[src/rtl/serial_adder.sv]
// Bit-serial adder: one full_adder cell plus a carry flop produce A + B + Cin
// over WIDTH cycles, LSB first, with registered S/Cout and busy/done status.

module full_adder (
  input  logic a,
  input  logic b,
  input  logic cin,
  output logic s,
  output logic cout
);
  assign s    = a ^ b ^ cin;
  assign cout = (a & b) | (cin & (a ^ b));
endmodule

module serial_adder #(
  parameter int WIDTH = 8
) (
  input  logic             clk,
  input  logic             rst_n,
  input  logic             start,
  input  logic [WIDTH-1:0] A,
  input  logic [WIDTH-1:0] B,
  input  logic             Cin,
  output logic             busy,
  output logic             done,
  output logic [WIDTH-1:0] S,
  output logic             Cout
);
  localparam int CW = $clog2(WIDTH) + 1;
  localparam logic [CW-1:0] LAST = CW'(WIDTH - 1);

  typedef enum logic [1:0] {
    IDLE = 2'd0,
    RUN  = 2'd1,
    DONE = 2'd2
  } state_t;

  state_t           state_r;
  state_t           next_s;
  logic [WIDTH-1:0] a_sh_r;
  logic [WIDTH-1:0] b_sh_r;
  logic [WIDTH-1:0] s_sh_r;
  logic             c_q_r;
  logic [CW-1:0]    cnt_r;
  logic [WIDTH-1:0] s_r;
  logic             cout_r;
  logic             busy_r;
  logic             done_r;
  logic             busy_s;
  logic             done_s;
  logic             fa_s_s;
  logic             fa_cout_s;
  logic [WIDTH-1:0] s_next_s;

  full_adder u_fa (
    .a    (a_sh_r[0]),
    .b    (b_sh_r[0]),
    .cin  (c_q_r),
    .s    (fa_s_s),
    .cout (fa_cout_s)
  );

  // New sum bit enters at the MSB so the LSB-first result ends up aligned.
  assign s_next_s = WIDTH'({fa_s_s, s_sh_r} >> 1);

  // State register
  always_ff @(posedge clk or negedge rst_n) begin
    if (!rst_n) begin
      state_r <= IDLE;
    end else begin
      state_r <= next_s;
    end
  end

  // Next-state logic; start is only honoured outside RUN
  always_comb begin
    next_s = state_r;
    case (state_r)
      IDLE: begin
        if (start) next_s = RUN;
        else       next_s = IDLE;
      end
      RUN: begin
        if (cnt_r == LAST) next_s = DONE;
        else               next_s = RUN;
      end
      DONE: begin
        if (start) next_s = RUN;
        else       next_s = IDLE;
      end
      default: next_s = IDLE;
    endcase
  end

  // Status decoded from the upcoming state so busy/done come straight from flops
  always_comb begin
    busy_s = 1'b0;
    done_s = 1'b0;
    case (next_s)
      RUN:     busy_s = 1'b1;
      DONE:    done_s = 1'b1;
      default: begin
        busy_s = 1'b0;
        done_s = 1'b0;
      end
    endcase
  end

  // Operand shifters, carry, bit counter and result registers
  always_ff @(posedge clk or negedge rst_n) begin
    if (!rst_n) begin
      a_sh_r <= {WIDTH{1'b0}};
      b_sh_r <= {WIDTH{1'b0}};
      s_sh_r <= {WIDTH{1'b0}};
      c_q_r  <= 1'b0;
      cnt_r  <= {CW{1'b0}};
      s_r    <= {WIDTH{1'b0}};
      cout_r <= 1'b0;
      busy_r <= 1'b0;
      done_r <= 1'b0;
    end else begin
      busy_r <= busy_s;
      done_r <= done_s;
      case (state_r)
        IDLE, DONE: begin
          if (start) begin
            a_sh_r <= A;
            b_sh_r <= B;
            c_q_r  <= Cin;
            cnt_r  <= {CW{1'b0}};
            s_sh_r <= {WIDTH{1'b0}};
          end
        end
        RUN: begin
          a_sh_r <= a_sh_r >> 1;
          b_sh_r <= b_sh_r >> 1;
          s_sh_r <= s_next_s;
          c_q_r  <= fa_cout_s;
          cnt_r  <= cnt_r + CW'(1);
          if (cnt_r == LAST) begin
            s_r    <= s_next_s;
            cout_r <= fa_cout_s;
          end
        end
        default: begin
          cnt_r <= {CW{1'b0}};
        end
      endcase
    end
  end

  assign busy = busy_r;
  assign done = done_r;
  assign S    = s_r;
  assign Cout = cout_r;

endmodule

[config.mk]
export PLATFORM = ihp-sg13g2
export DESIGN_NAME = serial_adder
export DESIGN_NICKNAME = d
export VERILOG_FILES = /design/src/rtl/serial_adder.sv
export SDC_FILE = /design/constraint.sdc
export NUM_CORES = 1
export LEC_CHECK = 0
export BUFFER_PORTS_ARGS = -buffer_cell sg13g2_buf_4
export CORE_UTILIZATION = 45
export CTS_BUF_LIST = sg13g2_buf_8
export DETAILED_ROUTE_END_ITERATION = 12
export PLACE_DENSITY = 0.79
export SLEW_MARGIN = 10
export SYNTH_ARGS = -nofsm -noshare
export SYNTH_HDL_FRONTEND = slang
export SYNTH_SLANG_ARGS = --single-unit
[constraint.sdc]
create_clock -name clk -period 1.47 [get_ports clk]
set_clock_uncertainty 0.2 [all_clocks]
set_input_delay 0 -clock clk [delete_from_list [all_inputs] [get_ports clk]]
set_output_delay 0 -clock clk [all_outputs]
set_load 0.05 [all_outputs]
==> results of run 1 <==
flip-flops by register name (all words and copies together) (netlist names):
register / flops
Cout: 1
busy: 1
done: 1
c_q_r: 1
a_sh_r: 8
cnt_r: 4
s_sh_r: 7
b_sh_r: 8
S: 8
critical path: stages, from the launching register on:
cell      delay (ps)
dfrbpq_1         250
nand3_1          200
nor3_2           140
buf_1            230
mux2_1           210
path summary, 6_finish.rpt:
path / to / slack, ps / depth (start not counted) / start
hold reg to reg: a_sh_r[6] / 110 / 2 / a_sh_r[7]
min in group asynchronous: s_sh_r[1] / 200 / 2 / rst_n
max in group asynchronous: b_sh_r[5] / 410 / 4 / rst_n
hold / removal: a_sh_r[6] / 110 / 2 / a_sh_r[7]
setup / recovery: Cout / 130 / 4 / cnt_r[0]
setup reg to reg: Cout / 130 / 4 / cnt_r[0]
power groups by stage:
| stage | clock [W] | sequential, W | combinational, W |
|---|---|---|---|
| after floorplan | 0 | 0.00245 | 0.000652 |
| after global placement | 0 | 0.00228 | 0.00112 |
| after detailed placement | 0 | 0.00230 | 0.00117 |
| after CTS | 0.000723 | 0.00229 | 0.00122 |
| after global routing | 0.000764 | 0.00233 | 0.00134 |
| final | 0.000711 | 0.00228 | 0.00123 |
stage by stage:
stage | worst slack, ps | power (W) | instances
6_report | 133 | 0.00422 | 220
5_1_grt | 25.7 | 0.00444 | 220
4_1_cts | 133 | 0.00423 | 220
3_5_place_dp | 142 | 0.00347 | 188
3_3_place_gp | 211 | 0.00340 | 188
2_1_floorplan | 238 | 0.00310 | 150
logic make-up (layout without fill, tap and decap cells):
logic type      count (synthesis)  count (layout)  share of synthesized area, %
compound gates                 30              30                          12.4
mux                             9               9                          5.28
flops                          39              39                          61.8
xor+xnor                        4               4                          1.88
simple gates                   42              42                          12.0
buf+inv                        26              96                          6.69
placed cells by master, fill, tap and decap left out, types with 3 or more instances in the layout:
cell type	n
a21o_1	9
a221oi_1	14
and2_1	6
buf_1	15
buf_4	30
buf_8	9
dfrbpq_1	39
dlygate4sd3_1	22
inv_1	19
mux2_1	9
nand2_1	5
nand3_1	3
nor2_1	17
o21ai_1	4
metal layers:
layer | wire length, µm | GRT usage (%) | vias up | share of wire [%]
Metal3 | 2260 | 8.05 | 32 | 40
Metal1 | - | - | 690 | -
Metal5 | 0 | 0 | - | 0
Metal2 | 3150 | 17.5 | 590 | 56
Metal4 | 179 | 0.0684 | 0 | 3.2
layout make-up:
class / instances / area [µm²] / share of cell area [%]
inverters: 18 / 98.0 / 2.38
clock inverters: 1 / 5.44 / 0.132
repair buffers: 68 / 913 / 22.2
clock buffers: 9 / 212 / 5.16
flip-flops and latches: 39 / 1910 / 46.4
multi-input cells: 85 / 976 / 23.7
==> flow_metrics.env, run 1 <==
export IMPL_status="finished, final reports clean"
export IMPL_cp_arrival_ps=1190
export IMPL_p_comb_share_pct=29.1
export IMPL_numCtsBuffers=9
export IMPL_p_int_w=0.00312
export IMPL_start_util_pct=47.2
export IMPL_period_share_pct=91.0
export IMPL_grt_total_usage_pct=6.09
export IMPL_finalCriticalPeriod_ps=1340
export IMPL_wl_per_cell_um=25.4
export IMPL_grt_pass1_wl_um=9100
export IMPL_dieArea_um2=13900
export IMPL_switching_share_pct=26.2
export IMPL_post_route_drc_count=0
export IMPL_finalSetupTns_ps=0
export IMPL_p_seq_share_pct=54.1
export IMPL_final_layout_size_suffix_gt1_share_pct=20.5
export IMPL_insertion_delay_ps=170
export IMPL_path_max_fanout=8
export IMPL_ys_seq_area_share_pct=61.8
export IMPL_antenna_found_initial=0
export IMPL_cts_tree="built"
export IMPL_maxSlewHeadroom_pct=91.0
export IMPL_cp_required_ps=1320
export IMPL_start_kind="flip-flop"
export IMPL_synth_nets=170
export IMPL_fin_area_um2=4120
export IMPL_finalHoldWorstSlack_ps=110
export IMPL_ys_flop_type="dfrbpq_1"
export IMPL_synth_common_cells="dfrbpq_1 (39), inv_1 (18), nor2_1 (17)"
export IMPL_path_clk_slew_ps=30
export IMPL_gp_congestion=0.495
export IMPL_finalSetupViolations=0
export IMPL_rsz0062_at_grt="no"
export IMPL_drt_iter0_drc=91
export IMPL_num_antenna_cells=0
export IMPL_report_final_slew_viol_count=0
export IMPL_syn_avg_cell_area_um2=20.6
export IMPL_grt_start_max_net_pins=9
export IMPL_place_hpwl_um=4100
export IMPL_yosysUniqueCellTypes=26
export IMPL_synth_area_leader_cell="dfrbpq_1"
export IMPL_grt_pass1_vias=1391
export IMPL_cts_root_buf="buf_8"
export IMPL_drv_fanout=0
export IMPL_nets=241
export IMPL_cts_sinks=39
export IMPL_max_freq_ghz=0.748
export IMPL_synth_top_area_share_pct=61.8
export IMPL_leakage_nw=185
export IMPL_drv_cap=0
export IMPL_synth_cells=150
export IMPL_tapCellCount=0
export IMPL_die_width_um=118
export IMPL_syn_to_final_growth_pct=33.0
export IMPL_ios=31
export IMPL_path_class="flip-flop to flip-flop"
export IMPL_peakVddDrop_uv=4620
export IMPL_via_count=1312
export IMPL_syn_cell_area_um2=3090
export IMPL_numPortBuffers=30
export IMPL_ctsHoldBuffers=22
export IMPL_fillCellCount=319
export IMPL_core_um2=6550
export IMPL_tightest_slew_ps=227
export IMPL_yosys_warnings=1
export IMPL_p_per_area_nw_per_um2=1030
export IMPL_cts_resized=0
export IMPL_overflow=0
export IMPL_place_area_um2=3540
export IMPL_ctsLongestPathBuffers=2
export IMPL_die_h_um=118
export IMPL_final_util_pct=62.8
export IMPL_yosys_top_cells_area="dfrbpq_1 (62%), a221oi_1 (6.6%), mux2_1 (5.3%)"
export IMPL_cts_max_level=3
export IMPL_dr_pass1_iters=4
export IMPL_cts_setup_buffers=0
export IMPL_worst_setup_path_end_kind="flip-flop"
export IMPL_avgViaCountPerCell=5.96
export IMPL_ant_nets=0
export IMPL_hold_class="flip-flop to flip-flop"
export IMPL_yosys_cell_count_top_type="dfrbpq_1"
export IMPL_drt_total_wl_um=5590
export IMPL_hold_viol=0
export IMPL_clockPowerShare_pct=16.8
export IMPL_p_switching_w=0.00111
export IMPL_ys_ff_latch=39
export IMPL_num_rows=21
Power figures use the tool's default switching activity.
==> run 2, diff against run 1 <==
--- a/config.mk
+++ b/config.mk
@@ -5,6 +5,7 @@
 export SDC_FILE = /design/constraint.sdc
 export NUM_CORES = 1
 export LEC_CHECK = 0
+export ABC_AREA = 1
 export BUFFER_PORTS_ARGS = -buffer_cell sg13g2_buf_4
 export CORE_UTILIZATION = 45
 export CTS_BUF_LIST = sg13g2_buf_8
==> run 2 against run 1 <==
Sequential power about the same; final area increased by 1.8%; hold slack got worse by 21 ps; critical path type is now input pin to flip-flop; largest power group unchanged.
==> flow_metrics.env, run 2 <==
export IMPL_setup_ws_ps=118
export IMPL_ys_ff_latch=39
export IMPL_syn_to_final_growth_pct=34.2
export IMPL_die_h_um=118
export IMPL_path_class="input pin to flip-flop"
export IMPL_die_width_um=118
export IMPL_status="finished, final reports clean"
export IMPL_syn_cell_area_um2=3120
export IMPL_ctsLongestPathBuffers=2
export IMPL_drt_iter0_drc=76
export IMPL_ys_seq_area_share_pct=61.2
export IMPL_place_ws_ps=274
export IMPL_cts_setup_buffers=0
export IMPL_mostFrequentLayoutCell="nand2_1"
export IMPL_rsz0062_at_grt="no"
export IMPL_max_freq_ghz=0.740
export IMPL_crit_path_top_delay_cell="dlygate4sd3_1"
export IMPL_insertion_delay_ps=170
export IMPL_place_hpwl_um=3930
export IMPL_finalSetupViolations=0
export IMPL_cts_root_buf="buf_8"
export IMPL_yosys_warnings=1
export IMPL_finalSetupTns_ps=0
export IMPL_leakage_nw=178
export IMPL_start_kind="input pin"
export IMPL_hold_class="flip-flop to flip-flop"
export IMPL_syn_avg_cell_area_um2=16.1
export IMPL_synth_nets=214
export IMPL_fillCellCount=339
export IMPL_synth_top_area_share_pct=61.2
export IMPL_antenna_found_initial=0
export IMPL_synth_cells=194
export IMPL_period_share_pct=92.0
export IMPL_grt_pass1_wl_um=8780
export IMPL_cp_arrival_ps=1200
export IMPL_yosys_top_cells_area="dfrbpq_1 (61%), nand2_1 (11%), nor2_1 (11%)"
export IMPL_dieArea_um2=14000
export IMPL_ant_nets=0
export IMPL_final_layout_size_suffix_gt1_share_pct=17.9
export IMPL_final_cell_mix="nand2_1 (49), nor2_1 (48), dfrbpq_1 (39)"
export IMPL_tapCellCount=0
export IMPL_avgViaCountPerCell=5.17
export IMPL_grt_total_usage_pct=5.75
export IMPL_start_util_pct=47.6
export IMPL_path_max_fanout=5
export IMPL_grt_pass1_vias=1500
export IMPL_crit_chain="dlygate4sd3_1, buf_4, inv_1, nor2_2, nor2_2, a22oi_1, dlygate4sd3_1, nand2_1"
export IMPL_synth_area_leader_cell="dfrbpq_1"
export IMPL_ios=31
export IMPL_cts_tree="built"
export IMPL_final_util_pct=63.9
export IMPL_max_stage_delay_ps=410
export IMPL_maxSlewHeadroom_pct=91.3
export IMPL_num_rows=21
export IMPL_path_clk_slew_ps=30
export IMPL_report_final_slew_viol_count=0
export IMPL_drv_fanout=0
export IMPL_cp_required_ps=1320
export IMPL_cts_sinks=39
export IMPL_wl_per_cell_um=19.7
export IMPL_numPortBuffers=30
export IMPL_hold_viol=0
export IMPL_drt_total_wl_um=5290
export IMPL_core_um2=6550
export IMPL_cts_max_level=3
export IMPL_numCtsBuffers=9
export IMPL_num_antenna_cells=0
export IMPL_via_count=1385
export IMPL_drv_cap=0
export IMPL_nets=289
export IMPL_synth_common_cells="nand2_1 (49), nor2_1 (49), dfrbpq_1 (39)"
export IMPL_p_per_area_nw_per_um2=983
export IMPL_post_route_drc_count=0
export IMPL_overflow=0
export IMPL_worst_setup_path_end_kind="flip-flop"
export IMPL_ys_flop_type="dfrbpq_1"
export IMPL_peakVddDrop_uv=6910
export IMPL_dr_pass1_iters=4
export IMPL_tightest_slew_ps=219
export IMPL_gp_congestion=0.495
export IMPL_grt_start_max_net_pins=9
export IMPL_yosysUniqueCellTypes=19
export IMPL_finalCriticalPeriod_ps=1350
## run 2: changes by cell type in the layout (fill, tap and decap cells not counted), moves of 4 or more
| cell | before | now |
|---|---|---|
| inv_1 | 19 | 15 |
| nor3_1 | 2 | 14 |
| o21ai_1 | 4 | 9 |
| nor2_1 | 17 | 48 |
| and2_1 | 6 | 0 |
| mux2_1 | 9 | 0 |
| a221oi_1 | 14 | 0 |
| a21o_1 | 9 | 0 |
| nand2_1 | 5 | 49 |
## run 2: report_power, final
group | internal [W] | switching, W
clock network | 0.000451 | 0.000270
logic | 0.000457 | 0.000679
registers | 0.00209 | 0.000174
## run 2: metrics by stage
stage / area, µm² / hold WS (ps) / cells / power [W]
floorplan: 3120 / -103 / 194 / 0.00300
global placement: 3640 / -24.3 / 238 / 0.00333
detailed placement: 3640 / -24.2 / 238 / 0.00337
CTS: 4180 / 88.6 / 268 / 0.00414
global route: 4190 / 109 / 268 / 0.00435
finish: 4190 / 88.4 / 268 / 0.00412
## run 2: timing repair
item                                    CTS  global route
endpoints found under the setup margin    0             1
resized for setup                         0             1
hold buffers                             20             0
hold endpoints to repair                 30             0
## run 2: metal layers
metal / routed length [µm] / vias to the layer above / global-route usage (%)
Metal4: 37 / 0 / 0
Metal3: 2340 / 6 / 8.99
Metal2: 2910 / 590 / 14.7
Metal5: 0 / - / 0
Metal1: - / 789 / -
## run 2: cell type report
cell class              instances  area [µm²]  area share (%)
clock inverters                 1        5.44           0.130
inverters                      17         102            2.43
repair buffers                 68         894            21.4
flip-flops and latches         39        1910            45.6
clock buffers                   9         212            5.07
multi-input cells             134        1060            25.4
## run 2: final timing paths
check                      start   endpoint  slack (ps)  depth (start not counted)
max                        start      c_q_r         120                          8
min                         S[3]       S[3]          90                          2
max reg2reg                 busy      c_q_r         140                          6
min reg2reg                 S[3]       S[3]          90                          2
max in group asynchronous  rst_n   cnt_r[2]         410                          4
min in group asynchronous  rst_n  b_sh_r[7]         220                          2
## run 2: logic make-up after synthesis
| logic type | after synthesis | share of synthesized area [%] |
|---|---|---|
| buf+inv | 21 | 4.83 |
| flops | 39 | 61.2 |
| compound gates | 14 | 4.18 |
| simple gates | 119 | 29.3 |
| xor+xnor | 1 | 0.465 |
## run 2: worst max-delay path: cells and delay by family
family	cells	cell delay [ps]
buffers and inverters	4	890
AND/OR/NAND/NOR	3	230
AO/OA/AOI/OAI	1	90
==> run 3, diff against run 2 <==
--- a/config.mk
+++ b/config.mk
@@ -7,6 +7,7 @@
 export LEC_CHECK = 0
 export ABC_AREA = 1
 export BUFFER_PORTS_ARGS = -buffer_cell sg13g2_buf_4
+export CORE_ASPECT_RATIO = 0.9
 export CORE_UTILIZATION = 45
 export CTS_BUF_LIST = sg13g2_buf_8
 export DETAILED_ROUTE_END_ITERATION = 12
==> run 3 against run 2 <==
Combinational power is essentially flat; sequential share of layout area grew 0.20 points; non-clock buffer count shrank 2; die area is essentially flat; routed wire length grew 0.11%; clock-buffer cell count is the same; cell count shrank 0.75%; total power shrank 0.48%; highest routed layer unchanged.
==> flow_metrics.env, run 3 (synthesis results as in run 2) <==
export IMPL_status="finished, final reports clean"
export IMPL_grt_pass1_wl_um=8940
export IMPL_start_kind="input pin"
export IMPL_fin_area_um2=4170
export IMPL_drt_total_wl_um=5290
export IMPL_final_cell_mix="nor2_1 (49), nand2_1 (49), dfrbpq_1 (39)"
export IMPL_ios=31
export IMPL_cts_root_buf="buf_8"
export IMPL_gp_congestion=0.482
export IMPL_numCtsBuffers=9
export IMPL_finalHoldWorstSlack_ps=86.9
export IMPL_die_width_um=123
export IMPL_cp_arrival_ps=1230
export IMPL_place_ws_ps=247
export IMPL_place_area_um2=3630
export IMPL_nets=287
export IMPL_report_final_slew_viol_count=0
export IMPL_core_um2=6600
export IMPL_dr_pass1_iters=4
export IMPL_total_power_w=0.00410
export IMPL_cp_required_ps=1320
export IMPL_place_hpwl_um=3940
export IMPL_cts_tree="built"
export IMPL_insertion_delay_ps=170
export IMPL_dieArea_um2=14000
export IMPL_finalSetupTns_ps=0
export IMPL_cts_max_level=3
export IMPL_setup_ws_ps=95.9
export IMPL_rsz0062_at_grt="no"
export IMPL_cts_sinks=39
export IMPL_drt_iter0_drc=68
export IMPL_drv_fanout=0
export IMPL_cpMostUsedCell="dlygate4sd3_1"
export IMPL_drt_metal2_wl_um=2830
export IMPL_maxSlewHeadroom_pct=90.8
export IMPL_drv_cap=0
export IMPL_post_route_drc_count=0
export IMPL_crit_chain="dlygate4sd3_1, buf_4, inv_1, nor2_1, nor2_2, a22oi_1, dlygate4sd3_1, nand2_1"
export IMPL_cts_setup_buffers=0
export IMPL_antenna_found_initial=0
export IMPL_ant_nets=0
export IMPL_grt_total_usage_pct=5.82
export IMPL_max_stage_delay_ps=380
export IMPL_tapCellCount=0
export IMPL_path_class="input pin to flip-flop"
export IMPL_wl_per_cell_um=19.9
export IMPL_period_share_pct=93.5
export IMPL_dr_wl_metal4_um=87
export IMPL_num_antenna_cells=0
export IMPL_grt_pass1_vias=1501
export IMPL_path_clk_slew_ps=30
export IMPL_leakage_nw=184
export IMPL_finalCriticalPeriod_ps=1370
export IMPL_start_util_pct=47.3
export IMPL_num_rows=20
export IMPL_top_layer="Metal4"
export IMPL_hold_viol=0
export IMPL_peakVddDrop_uv=11700
export IMPL_overflow=0
export IMPL_final_layout_size_suffix_gt1_share_pct=17.7
export IMPL_crit_path_top_delay_cell="dlygate4sd3_1"
export IMPL_ctsLongestPathBuffers=2
export IMPL_finalSetupViolations=0
export IMPL_die_h_um=114
export IMPL_max_freq_ghz=0.728
export IMPL_path_max_fanout=5
export IMPL_hold_class="flip-flop to flip-flop"
export IMPL_numPortBuffers=30
export IMPL_avgViaCountPerCell=5.23
export IMPL_via_count=1391
export IMPL_grt_start_max_net_pins=9
export IMPL_syn_to_final_growth_pct=33.6
export IMPL_p_per_area_nw_per_um2=982
export IMPL_worst_setup_path_end_kind="flip-flop"
export IMPL_wl_metal3_um=2370
export IMPL_tightest_slew_ps=230
-- run 3: cell count changes in the layout (fill, tap and decap cells not counted) --
cell    change
buf_1       -2
nor2_1      +1
nor2_2      -1
-- run 3: final timing paths --
check                           end  depth (start not counted)  slack, ps   from
setup / recovery              c_q_r                          8        100  start
hold / removal                 Cout                          2         90   Cout
hold reg to reg                Cout                          2         90   Cout
max in group asynchronous  cnt_r[0]                          4        430  rst_n
min in group asynchronous      S[3]                          2        220  rst_n
setup reg to reg              c_q_r                          5        160   busy
-- run 3: report_power, final --
part	internal (W)	total (W)	switching, W
clock network	0.000450	0.000713	0.000263
logic	0.000452	0.00112	0.000667
registers	0.00209	0.00226	0.000179
-- run 3: routing by layer --
metal	up-vias	global-route usage, %
Metal1	781	-
Metal3	12	9.14
Metal4	0	0
Metal5	-	0
Metal2	598	15.1
-- run 3: repair_timing --
item	4_1_cts	5_1_grt
gates resized for setup	0	0
hold buffers	20	0
hold endpoints to repair	33	0
-- run 3: cell type report --
cell class / instances / area (µm²)
clock buffers: 9 / 212
fillers: 329 / 2430
flip-flops and latches: 39 / 1910
repair buffers: 66 / 880
inverters: 17 / 102
multi-input cells: 134 / 1060
clock inverters: 1 / 5.44
-- run 3: critical path, delay by kind of cell --
| family | cells | cell delay [ps] |
|---|---|---|
| simple gates | 3 | 300 |
| compound gates | 1 | 80 |
| buf+inv | 4 | 850 |
-- run 3: stage by stage --
| step | instances | util (%) |
|---|---|---|
| after floorplan | 194 | - |
| after global placement | 236 | 54.9 |
| after detailed placement | 236 | 54.9 |
| after CTS | 266 | 63.1 |
| after global routing | 266 | 63.1 |
| final | 266 | 63.1 |
